$ cat src/rtl/br_lite_inject_sched.sv
// Round-robin injection scheduler for the BrLite LOCAL input port.
// Flit layout (LSB first): source[15:0], target[31:16], service[33:32], id[41:34], payload[73:42].
module br_lite_inject_sched #(
  parameter logic [15:0] ADDRESS = 16'h0000,
  parameter int          NREQ    = 4,
  localparam int ADDR_W = 16,
  localparam int SVC_W  = 2,
  localparam int ID_W   = 8,
  localparam int PAY_W  = 32,
  localparam int FLIT_W = 2 * ADDR_W + SVC_W + ID_W + PAY_W
) (
  input  logic                    clk_i,
  input  logic                    rst_ni,
  input  logic [NREQ-1:0]         src_req_i,
  input  logic [NREQ*ADDR_W-1:0]  src_target_i,
  input  logic [NREQ*SVC_W-1:0]   src_service_i,
  input  logic [NREQ*PAY_W-1:0]   src_payload_i,
  output logic [NREQ-1:0]         src_done_o,
  output logic                    src_err_o,
  input  logic                    br_busy_i,
  output logic [FLIT_W-1:0]       br_flit_o,
  output logic                    br_req_o,
  input  logic                    br_ack_i,
  output logic [ID_W-1:0]         id_o
);

  localparam int IDXW = $clog2(NREQ);

  localparam logic [SVC_W-1:0] BR_SVC_CLEAR = 2'd0;
  localparam logic [SVC_W-1:0] BR_SVC_ALL   = 2'd1;
  localparam logic [SVC_W-1:0] BR_SVC_TGT   = 2'd2;

  typedef enum logic [2:0] {IDLE, CHECK, REQ, RELEASE, DONE} state_e;

  state_e            state_q, state_d;
  logic [FLIT_W-1:0] flit_q;
  logic [IDXW-1:0]   sel_q;
  logic [IDXW-1:0]   last_gnt_q;
  logic [ID_W-1:0]   id_q;

  logic              gnt_found;
  logic [IDXW-1:0]   gnt_idx;
  logic [IDXW-1:0]   cand;
  logic              grant;
  logic              id_inc;
  logic [SVC_W-1:0]  flit_svc;
  logic              svc_ok;

  // First requester strictly after last_gnt, wrapping; scanning last_gnt itself last.
  always_comb begin
    gnt_found = 1'b0;
    gnt_idx   = '0;
    cand      = '0;
    for (int k = 1; k <= NREQ; k++) begin
      cand = IDXW'((int'(last_gnt_q) + k) % NREQ);
      if (!gnt_found && src_req_i[cand]) begin
        gnt_found = 1'b1;
        gnt_idx   = cand;
      end
    end
  end

  assign flit_svc = flit_q[2*ADDR_W +: SVC_W];
  assign svc_ok   = (flit_svc == BR_SVC_ALL) || (flit_svc == BR_SVC_TGT);

  always_ff @(posedge clk_i or negedge rst_ni) begin
    if (!rst_ni) begin
      state_q <= IDLE;
    end else begin
      state_q <= state_d;
    end
  end

  always_comb begin
    state_d    = state_q;
    br_req_o   = 1'b0;
    src_done_o = '0;
    src_err_o  = 1'b0;
    grant      = 1'b0;
    id_inc     = 1'b0;
    case (state_q)
      IDLE: begin
        if (gnt_found) begin
          grant   = 1'b1;
          state_d = CHECK;
        end
      end
      CHECK: begin
        if (!svc_ok) begin
          state_d = DONE;
        end else if (!br_busy_i) begin
          state_d = REQ;
        end
      end
      REQ: begin
        br_req_o = 1'b1;
        if (br_ack_i) begin
          state_d = RELEASE;
        end
      end
      RELEASE: begin
        if (!br_ack_i) begin
          state_d = DONE;
        end
      end
      DONE: begin
        src_done_o[sel_q] = 1'b1;
        src_err_o         = !svc_ok;
        id_inc            = svc_ok;
        state_d           = IDLE;
      end
      default: state_d = IDLE;
    endcase
  end

  // The flit is only rewritten on a grant, so it holds from CHECK through DONE.
  always_ff @(posedge clk_i or negedge rst_ni) begin
    if (!rst_ni) begin
      flit_q     <= '0;
      sel_q      <= '0;
      last_gnt_q <= IDXW'(NREQ - 1);
      id_q       <= '0;
    end else begin
      if (grant) begin
        flit_q     <= {src_payload_i[int'(gnt_idx)*PAY_W +: PAY_W],
                       id_q,
                       src_service_i[int'(gnt_idx)*SVC_W +: SVC_W],
                       src_target_i[int'(gnt_idx)*ADDR_W +: ADDR_W],
                       ADDRESS};
        sel_q      <= gnt_idx;
        last_gnt_q <= gnt_idx;
      end
      if (id_inc) begin
        id_q <= id_q + ID_W'(1);
      end
    end
  end

  assign br_flit_o = flit_q;
  assign id_o      = id_q;

endmodule

$ cat config.mk
export PLATFORM = ihp-sg13g2
export DESIGN_NAME = br_lite_inject_sched
export DESIGN_NICKNAME = d
export VERILOG_FILES = /design/src/rtl/br_lite_inject_sched.sv
export SDC_FILE = /design/constraint.sdc
export NUM_CORES = 1
export LEC_CHECK = 0
export CORE_MARGIN = 20
export CORE_UTILIZATION = 55
export DETAILED_ROUTE_END_ITERATION = 7
export DONT_BUFFER_PORTS = 1
export GPL_ROUTABILITY_DRIVEN = 0
export MAX_ROUTING_LAYER = Metal4
export PLACE_DENSITY = 0.69
export SETUP_SLACK_MARGIN = 0.4
export SLEW_MARGIN = 40
export SYNTH_ARGS = -nofsm -noshare
export SYNTH_HDL_FRONTEND = slang
export SYNTH_SLANG_ARGS = --single-unit
$ cat constraint.sdc
create_clock -name clk_i -period 1.3 [get_ports clk_i]
set_input_delay 0.195 -clock clk_i [delete_from_list [all_inputs] [get_ports clk_i]]
set_output_delay 0.195 -clock clk_i [all_outputs]
set_load 0.05 [all_outputs]
* After elaboration in Yosys (flattened, before gate mapping)
Index checks and enable logic that the tools add are counted.
** Word-level totals
- Flip-flop bits (word level) :: 73
- Latch bits :: 0
- Bits in writable memories :: 0
- ROM bits :: 0
- Input bits :: 208
- Logic and storage cells :: 70
- Memories :: 0
** Operators by class
- Add/subtract/negate cells :: 5
- $mul :: 0
- Div/mod/pow operators :: 0
- Order comparisons :: 6
- Equality and inequality tests :: 10
- Shifts and indexed selects :: 3
- Multiplexer cells :: 30
- Bitwise gates (word level) :: 0
- Reduce and logical (&&, ||, !) cells :: 11
** Operators by type and width (number)
- variable part select 128 x 8 -> 32 bit :: 1
- variable part select 64 x 7 -> 16 bit :: 1
- less-than comparator 2 x 3 -> 1 bit, second input constant :: 5
- 2-to-1 mux 3 bit :: 5
- 2-to-1 mux 1 bit :: 14
- one-hot mux 3 bit (4 select lines) :: 1
- adder 8 x 1 -> 8 bit, second input constant :: 1
- binary-select mux 1 bit (select 2 bit) :: 4
- 2-to-1 mux 2 bit :: 4
- variable part select 8 x 4 -> 2 bit :: 1
- equality test 3 x 2 -> 1 bit, second input constant :: 2
- != test 2 bit, second input constant :: 3
- adder 2 x 1 -> 2 bit, second input constant :: 2
- adder 2 bit, second input constant :: 2
- logical AND 1 bit :: 4
- logical NOT 1 bit :: 4
- 2-to-1 mux 4 bit :: 1
- AND reduction 4 bit :: 1
- equality test 3 x 1 -> 1 bit, second input constant :: 1
- equality test 3 bit, second input constant :: 1
- logical NOT 3 bit :: 1
- != test 3 bit, second input constant :: 1
- demux 1 bit (select 2 bit) :: 1
- equality test 2 x 1 -> 1 bit, second input constant :: 1
- other kinds (3) :: 3

* Depth between registers and ports, before layout
Gate-level depths: netlist (run 1).
- Depth in word-level cells :: 15
- Mapped depth :: 9
- Mapped depth without buffers :: 6

* Worst setup path before layout (run 1)
OpenSTA, ideal clock, no wires.
- Kind :: register -> register
- Start point :: reg flit_q[32] (netlist: br_flit_o[32])
- End point :: reg id_q[7] (netlist: id_o[7])
- Setup time :: 0.130 ns
- Arrival time :: 1.330 ns
- Required time :: 1.170 ns
- Slack :: -0.159 ns
- Cell stages (with the launch flop) :: 8
- Path buffers :: 1
- Period minus slack after synthesis :: 1.459 ns
- Path through :: dfrbpq_1 xor2_1 nand4_1 nor2_2 and2_2 buf_8 nand4_1 xnor2_1
** Between the ends
- Word-level cells in the longest chain between the ends :: 3
- Elaborated cells on any way between the ends :: 4
- Classes of those cells :: eq/ne (2); mux (1); reduce/logical (1)
** Ends and longest elaborated chain
- start: declaration :: line 36 : logic [FLIT_W-1:0] flit_q;
- start signal: assignment :: line 125 : flit_q <= {src_payload_i[int'(gnt_idx)*PAY_W +: PAY_W],
- equality test 2 x 1 -> 1 bit / equality test 2 bit (equally long branches) :: line 64 : assign svc_ok = (flit_svc == BR_SVC_ALL) || (flit_svc == BR_SVC_TGT);
- logical OR 1 bit (*) :: line 64
- 2-to-1 mux 1 bit (*) :: line 81 : case (state_q)
- end signal: assignment :: line 134 : id_q <= id_q + ID_W'(1);
- end: declaration :: line 39 : logic [ID_W-1:0] id_q;
Every way passes the cells marked *; elsewhere a longest branch is shown, timed or not.
A chain may end at the register's enable or synchronous reset.

* Worst setup path after layout (run 1)
- Start point :: reg last_gnt_q[1]
- End point :: reg flit_q[30] (netlist: br_flit_o[30])
** Between the ends
- Word-level cells in the longest chain between the ends :: 15
- Elaborated cells on any way between the ends :: 29
- Classes of those cells :: add/sub (4); shift (1); mux (18); reduce/logical (6)
** Ends and longest elaborated chain
- start: declaration :: line 38 : logic [IDXW-1:0] last_gnt_q;
- start signal: assignment :: line 121 : last_gnt_q <= IDXW'(NREQ - 1);
- start signal: assignment :: line 131 : last_gnt_q <= gnt_idx;
- parallel branches: the longest is 15 deep, another holds adder 2 x 1 -> 2 bit
Several ways; the timed one is not identified. The select of a mux whose other input is x is not followed.

==> results of run 1 <==
==> cell usage after synthesis (all sizes together) <==
library cell / n
inv: 4
nor4: 1
and3: 2
a21oi: 6
or2: 1
dfrbpq: 73
and2: 2
xor2: 3
nor2b: 3
nand3b: 1
xnor2: 6
nand2: 105
a21o: 1
nand4: 5
mux2: 110
tielo: 1
nand3: 2
nor3: 4
nand2b: 4
a22oi: 51
nor2: 6
buf: 49
o21ai: 4
==> worst max-delay path, stage by stage, from the launching register on <==
cell and delay, ps:
dfrbpq_2 200, mux2_1 160, a22oi_1 90, o21ai_1 100, buf_8 100, buf_16 70
buf_16 70, buf_16 70, buf_16 70, buf_16 70, buf_16 70, mux2_1 130
a22oi_1 90, nand2_1 60
==> flip-flops by register name, indices dropped and copies added (netlist names) <==
name and count:
br_flit_o 58, state_q 3, id_o 8, sel_q 2, last_gnt_q 2
==> layout make-up <==
class	instances	area share, %
Inverter	4	0.324
Clock buffer	22	4.03
Sequential cell	73	34.3
Tie cell	16	1.09
Timing Repair Buffer	118	22.9
Clock inverter	7	0.358
Multi-Input combinational cell	317	37.0
==> repair_timing <==
item	CTS	global route
gates resized for setup	99	68
pin swaps	25	25
setup buffers	30	16
hold endpoints to repair	5	1
endpoints found under the setup margin	83	119
hold buffers	3	1
==> cells by family after synthesis <==
kind of cell / synth area share (%)
other: 0.0926
XOR/XNOR: 1.67
AO/OA/AOI/OAI: 8.38
buffers and inverters: 5.28
AND/OR/NAND/NOR: 13.5
flip-flops: 45.6
multiplexers: 25.5
==> per-stage QoR <==
step	worst slack [ps]	TNS, ps
floorplan	-34.9	-34.9
global placement	-191	-4010
detailed placement	-227	-4950
CTS	-153	-3300
global route	-241	-8990
finish	-170	-4910
==> power breakdown <==
part / internal [W] / switching [W] / total [W]
Combinational: 0.00379 / 0.00250 / 0.00629
Sequential: 0.00455 / 0.00170 / 0.00625
Clock: 0.000986 / 0.000653 / 0.00164
==> metal layers <==
layer	GRT usage, %	part of all wire [%]	vias to the layer above
Metal1	-	-	1815
Metal2	28.7	53	1783
Metal3	16.6	42	141
Metal4	0.356	4.6	0
Metal5	-	0	-
==> how the worst max path moves through the flow <==
stage	slack (ps)	endpoint	depth (start not counted)	from
finish	-170	br_flit_o[30]	13	last_gnt_q[1]
global route	-240	br_flit_o[56]	12	last_gnt_q[1]
detailed placement	-230	br_flit_o[33]	11	src_req_i[1]
floorplan	-30	id_o[7]	7	br_flit_o[33]
CTS	-150	br_flit_o[30]	13	last_gnt_q[1]
global placement	-190	br_flit_o[32]	11	src_req_i[1]
==> results.cfg, run 1 <==
[detailed_routing]
wl_metal2_um = 12100
wirelength_um = 22700
dr_total_vias = 3739
drt-pass1-iter-count = 4
metal4WireLength_um = 1060
wire_per_inst_um = 40.8
drc = 0
drt_iter0_drc = 194
post_drt_via_cell_ratio = 6.71
wl_metal3_um = 9560
route.antenna.remaining_nets = 0

[final_layout]
nFillCells = 465
final_common_cell = mux2_1
final_cell_mix = mux2_1, nand2_1, a22oi_1, buf_8, buf_1
final_util_pct = 78.8
n_antenna_cell = 0
drive_above_1_share_pct = 28.5
multi_input_area_um2 = 3940
final_cells = 557
area_delta_synth_final_pct = 35.6
final_nets = 755
regArea_um2 = 3650
post-route-cell-area_um2 = 10600

[status]
violations = negative hold slack, max-fanout violations, negative setup slack
status = complete, but fails checks

[sta]
grt_setup_unrepaired = yes
max_slew_margin_pct = 84.2
period_needed_ps = 1470
setup_ws_ps = -170
period_share_pct = 113
report.final.slew_viol_count = 0
drv_fanout = 1
clock.fmax_mhz = 680
hold_slack_ps = -28.1
hold_viol_final = 49
finalClockSkew_ps = 5.99
tightest_slew_ps = 397
setup_viol = 47

[clocking]
clockBufferDepth = 2
htree_levels = 4
cts_buffers = 17
clk_pin_slew_worst_paths_ps = 30
clock_sinks = 73
cts_tree = done
cts_root_buf = buf_4
clock_latency_ps = 330

[placed_design]
placedCellCount = 478
dp_hpwl_um = 16700
place_area_um2 = 8560
io_buffers = 0

[synthesis]
netlist_top_cells_area = dfrbpq_1, mux2_1, nand2_1
syn-instance-count = 444
synth_top_cell_by_area = dfrbpq_1
ys_types = 27
syn_avg_cell_area_um2 = 17.7
yosys_warnings = 1
ys_seq_elements = 73
netlist.area_leader.share_pct = 45.6
yosysSeqAreaShare_pct = 45.6
syn_area_um2 = 7840

[pwr]
total_power_w = 0.0142
p_leak_nw = 303
power_density_nw_per_um2 = 1330
peakVddDrop_mv = 20.0

[critical_path]
ff2ff_path_depth = 13
required_ps = 1510
critPathLaunchType = register
crit_arrival_ps = 1680
path_max_fanout = 8
cp-end-kind = register
reg2reg_from = last_gnt_q[1]
path_class = register to register
reg2reg_slack_ps = -170
r2r_end = br_flit_o[30]

[floorplanning]
rows = 30
tap_cells = 0
die_x_um = 159
core-area_um2 = 13500
start_util_pct = 58.1
die-area_um2 = 25400
die_h_um = 159
num_io_pins = 296

[global_routing]
grt_max_degree = 72
grt_usage_pct = 15.4
grt_pass1_vias = 3777
antenna_found_initial = 0
overflow = 0
grt_pass1_wl_um = 30600

[run]
maxCapViolCount = 0

[hold_path]
hold_class = primary input to async pin
(Power assumes the default switching activity.)
==> run 2: changes to the inputs <==
Settings changed: CELL_PAD_IN_SITES_DETAIL_PLACEMENT set to 1, CELL_PAD_IN_SITES_GLOBAL_PLACEMENT set to 2, CORE_UTILIZATION 55 to 37, PLACE_DENSITY 0.69 to 0.77.
==> run 2 against run 1 <==
The run ends with max-fanout violations, negative setup slack unresolved. Routed wire length rose by 7.2%. Register-to-register slack got worse by 220 ps. Maximum frequency shrank 13%. Largest cell class unchanged. Highest routed layer unchanged.
==> results.cfg, run 2 (synthesis gave the netlist of run 1 again) <==
[clocking]
clk_pin_slew_worst_paths_ps = 30
cts_root_buf = buf_8
htree_levels = 4
clockBufferDepth = 2
clock_latency_ps = 290
clock_sinks = 73
cts_buffers = 17
cts_tree = done

[critical_path]
cp-end-kind = register
path_class = register to register
path_max_fanout = 8
critPathLaunchType = register
crit_arrival_ps = 1870
required_ps = 1470

[floorplanning]
die_x_um = 186
tap_cells = 0
start_util_pct = 38.7
die-area_um2 = 34400
num_io_pins = 296
core-area_um2 = 20300
die_h_um = 186
rows = 37

[final_layout]
final_cells = 570
final_util_pct = 55.1
final_nets = 765
area_delta_synth_final_pct = 42.3
drive_above_1_share_pct = 23.0
n_antenna_cell = 0
final_cell_mix = mux2_1, nand2_1, dfrbpq_1, buf_1, a22oi_1
multi_input_area_um2 = 3950
post-route-cell-area_um2 = 11200
final_common_cell = mux2_1
regArea_um2 = 3590
largest_register_ffs = 58
nFillCells = 1229

[sta]
drv_fanout = 1
period_needed_ps = 1700
setup_ws_ps = -395
setup_viol = 49
hold_viol_final = 0
max_slew_margin_pct = 84.7
grt_setup_unrepaired = yes
report.final.slew_viol_count = 0
clock.fmax_mhz = 590
period_share_pct = 130
finalClockSkew_ps = 11.5
tightest_slew_ps = 383
hold_slack_ps = 2.98

[pwr]
clkPwrFrac_pct = 17.7
p_sw_share_pct = 32.8
intPower_w = 0.0104
comb_power_share_pct = 42.5
total_power_w = 0.0155
peakVddDrop_mv = 12.9
power_density_nw_per_um2 = 1390
power.switching_w = 0.00508
seq_power_share_pct = 39.8
p_leak_nw = 639

[detailed_routing]
drc = 0
metal4WireLength_um = 373
wire_per_inst_um = 42.8
wl_metal2_um = 14400
wl_metal3_um = 9580
drt_iter0_drc = 163
route.antenna.remaining_nets = 0
drt-pass1-iter-count = 5
wirelength_um = 24400
post_drt_via_cell_ratio = 6.47
dr_total_vias = 3688

[global_routing]
grt_max_degree = 74
grt_pass1_vias = 3867
overflow = 0
grt_pass1_wl_um = 33100
grt_usage_pct = 12.3
antenna_found_initial = 0

[placed_design]
dp_hpwl_um = 18100
io_buffers = 0
place_area_um2 = 8430
placedCellCount = 472

[hold_path]
hold_class = primary input to async pin

[status]
status = complete, but fails checks
violations = max-fanout violations, negative setup slack

[run]
maxCapViolCount = 0
## run 2: cell count changes in the layout (fill, tap and decap cells not counted), sizes merged
cell / before / now
dlygate4sd3: 4 / 1
buf: 136 / 152
## run 2: worst max-delay path, stage by stage (launching register included)
cell and delay [ps]:
dfrbpq_2 190, mux2_1 160, a22oi_1 90, o21ai_1 100
buf_2 120, buf_8 90, buf_16 70, buf_16 70
buf_16 70, buf_16 70, buf_16 70, buf_16 70
buf_16 70, buf_16 80, mux2_1 120, a22oi_1 70
nand2_1 60
## run 2: worst paths after layout
path                       cells past startpoint  slack [ps]           from             to
min                                            0           3         rst_ni  br_flit_o[70]
min in group clk_i                             2          60       br_ack_i     state_q[2]
max reg2reg                                   16        -400  last_gnt_q[1]  br_flit_o[45]
min reg2reg                                    2         340     state_q[2]     state_q[1]
max                                           16        -400  last_gnt_q[1]  br_flit_o[45]
max in group asynchronous                      1         910         rst_ni  br_flit_o[71]
## run 2: power groups by stage
| stage | clock, W | combinational [W] | sequential, W |
|---|---|---|---|
| 2_1_floorplan | 0 | 0.00330 | 0.00609 |
| 3_3_place_gp | 0 | 0.00398 | 0.00619 |
| 3_5_place_dp | 0 | 0.00411 | 0.00619 |
| 4_1_cts | 0.00278 | 0.00568 | 0.00618 |
| 5_1_grt | 0.00289 | 0.00701 | 0.00624 |
| 6_report | 0.00274 | 0.00658 | 0.00616 |
## run 2: per-layer routing
metal	track usage, %	vias up	part of all wire, %
Metal5	-	-	0
Metal4	0	0	1.5
Metal3	12.8	58	39
Metal2	23.9	1780	59
Metal1	-	1850	-
## run 2: layout make-up
cell class	count	share of cell area [%]
tie cells	16	1.04
clock inverters	7	0.341
clock buffers	25	7.23
inverters	4	0.309
flip-flops and latches	73	32.2
repair buffers	128	23.5
multi-input cells	317	35.4
## run 2: repair_timing
item                                    CTS  global route
endpoints found under the setup margin   85            88
resized for setup                       117            51
hold buffers                              0             1
pin swaps                                31            31
endpoints found under the hold margin     0             1
setup buffers                            45            20
## run 2: metrics by stage
step / setup TNS (ps) / worst slack, ps
5_1_grt: -16580 / -499
3_3_place_gp: -9450 / -518
6_report: -10590 / -395
4_1_cts: -7160 / -356
2_1_floorplan: -34.9 / -34.9
3_5_place_dp: -11750 / -617
==> run 3: changes to the inputs <==
Settings changed: ABC_AREA set to 1, CORE_UTILIZATION 37 to 36, PLACE_DENSITY 0.77 to 0.79.
==> run 3 against run 2 <==
The run still ends with max-fanout violations, negative setup slack unresolved. Area after synthesis rose by 28%. Global-route usage rose by 1.7 points. First-iteration DRC count rose by 67%. Cell count rose by 71%. Clock-buffer cell count fell by 1.
==> results.cfg, run 3 <==
[pwr]
power_density_nw_per_um2 = 1590
power.switching_w = 0.00802
p_sw_share_pct = 37.9
peakVddDrop_mv = 20.1
p_leak_nw = 875
seq_power_share_pct = 30.1
comb_power_share_pct = 56.9
total_power_w = 0.0212
intPower_w = 0.0131
clkPwrFrac_pct = 13.0

[synthesis]
synth_mux_area_share_pct = 0.360
synth-main-ff-cell = dfrbpq_1
netlist_top_cells_area = dfrbpq_1, nand3_1, inv_1
synthTopCellsByCount = nand3_1, inv_1, nand2_1
synth-xor-area-share_pct = 1.58
yosysSeqAreaShare_pct = 35.5
syn-instance-count = 819
synthSimpleGateAreaFrac_pct = 41.3
yosys_warnings = 1
yosysMostFrequentCell = nand3_1
netlist.area_leader.share_pct = 35.5
syn_area_um2 = 10100
ys_seq_elements = 73
synth_comb_area_leader = simple AND/OR/NAND/NOR gates
synth_top_cell_by_area = dfrbpq_1
ys_types = 29
syn_avg_cell_area_um2 = 12.3
synth_compound_area_share_pct = 1.30

[floorplanning]
start_util_pct = 37.1
rows = 43
num_io_pins = 296
die-area_um2 = 43000
core-area_um2 = 27200
die_h_um = 207
die_x_um = 207
tap_cells = 0

[sta]
grt_setup_unrepaired = yes
finalClockSkew_ps = 12.9
period_needed_ps = 1440
hold_viol_final = 0
setup_ws_ps = -136
setup_tns_ps = -5500
report.final.slew_viol_count = 0
setup_viol = 58
period_share_pct = 110
tightest_slew_ps = 280
drv_fanout = 1
max_slew_margin_pct = 88.8
clock.fmax_mhz = 696

[placed_design]
place_area_um2 = 10900
io_buffers = 0
dp_hpwl_um = 26000
placedCellCount = 884

[final_layout]
nFillCells = 1942
final_nets = 1173
final_cells = 977
area_delta_synth_final_pct = 32.4
post-route-cell-area_um2 = 13300
final_cell_mix = nand3_1, inv_1, nand2_1, buf_8, buf_1
n_antenna_cell = 0
final_util_pct = 49.1
drive_above_1_share_pct = 23.8
final_common_cell = nand3_1
largest_register_ffs = 58

[clocking]
htree_levels = 4
clockBufferDepth = 2
cts_buffers = 17
clk_pin_slew_worst_paths_ps = 30
cts_tree = done
clock_sinks = 73
cts_root_buf = buf_8
clock_latency_ps = 300

[detailed_routing]
wl_metal2_um = 17600
dr_total_vias = 5690
drc = 0
wirelength_um = 33000
drt_iter0_drc = 273
wl_metal3_um = 14800
route.antenna.remaining_nets = 0
metal4WireLength_um = 619
post_drt_via_cell_ratio = 5.82
wire_per_inst_um = 33.8
drt-pass1-iter-count = 5

[critical_path]
path_class = register to register
crit_arrival_ps = 1610
crit_start = last_gnt_q[0]
path_max_fanout = 8
crit_end = br_flit_o[58]
r2r_end = br_flit_o[58]
ff2ff_path_depth = 11
required_ps = 1470
critPathLaunchType = register
reg2reg_from = last_gnt_q[0]
reg2reg_slack_ps = -140
cp-end-kind = register

[global_routing]
overflow = 0
antenna_found_initial = 0
metal4_usage_pct = 0.303
grt_max_degree = 74
metal2_usage_pct = 25.1
grt_pass1_wl_um = 48000
gr-usage-metal3_pct = 16.0
grt_pass1_vias = 6209
grt_usage_pct = 14.0
busiest_layer = Metal2

[run]
maxCapViolCount = 0

[status]
status = complete, but fails checks
violations = max-fanout violations, negative setup slack

[hold_path]
hold_class = primary input to async pin
==> run 3: changes by cell type in the layout (fill, tap and decap cells not counted), moves of 6 or more <==
cell      before  now
nand3_1        2  254
nor2_2         5   14
inv_1         10  170
buf_2         15   39
mux2_1       110    2
buf_1         56   62
a22oi_1       51    0
buf_8         31   63
nand2_2        8   43
buf_16        46   33
nand2b_1       3   52
==> run 3: worst max-delay path, stage by stage (launching register included) <==
cell      delay [ps]
dfrbpq_2         280
nor2_2           100
nor2_2            90
buf_1             90
nand4_1          150
nand2_2           80
nor2_2            40
nor2_2           100
buf_8            130
buf_1            100
nand3_1           90
nand3_1           50
==> run 3: power by group through the flow <==
stage	sequential [W]	clock, W	combinational, W
floorplan	0.00620	0	0.00682
global placement	0.00636	0	0.00871
detailed placement	0.00637	0	0.00905
CTS	0.00636	0.00280	0.0113
global route	0.00645	0.00289	0.0130
finish	0.00636	0.00275	0.0120
==> run 3: through the flow <==
stage	setup WS (ps)	hold WS, ps
after detailed placement	-172	316
after global routing	-251	11.3
after CTS	-102	22.5
after global placement	-68.4	307
after floorplan	93.0	292
final	-136	4.88
==> run 3: per-layer routing <==
metal,up-vias,share of wire (%)
Metal1,2885,-
Metal2,2719,53
Metal3,86,45
Metal4,0,1.9
Metal5,-,0
==> run 3: worst min path at each step <==
stage | end | slack (ps) | cells past startpoint | start
after global routing | br_flit_o[61] | 10 | 0 | rst_ni
after CTS | br_flit_o[63] | 20 | 0 | rst_ni
final | br_flit_o[62] | 5 | 0 | rst_ni
after global placement | br_flit_o[37] | 310 | 2 | id_o[3]
after detailed placement | state_q[2] | 320 | 1 | state_q[2]
after floorplan | br_flit_o[16] | 290 | 0 | rst_ni
==> run 3: cell families after synthesis <==
kind of cell,Yosys count
other,1
and+or+nand+nor,477
DFF,73
xor gates and xnor gates,11
muxes,2
AOI/OAI and AO/OA,14
buffers and inverters,241
==> run 3: cell type report <==
| cell class | instances | area [um^2] | area share (%) |
|---|---|---|---|
| clock inverter | 7 | 38.1 | 0.286 |
| sequential | 73 | 3600 | 27.0 |
| clock buffer | 24 | 800 | 6.00 |
| tie | 16 | 116 | 0.871 |
| inverter | 169 | 967 | 7.25 |
| multi-input combinational | 504 | 4660 | 35.0 |
| timing repair buffer | 184 | 3150 | 23.6 |
==> run 3: repair_timing <==
item,in CTS,in global routing
endpoints found under the hold margin,0,1
pin swaps,70,36
setup buffers,39,21
hold buffers,0,2
setup endpoints to repair,82,88
resized for setup,115,41
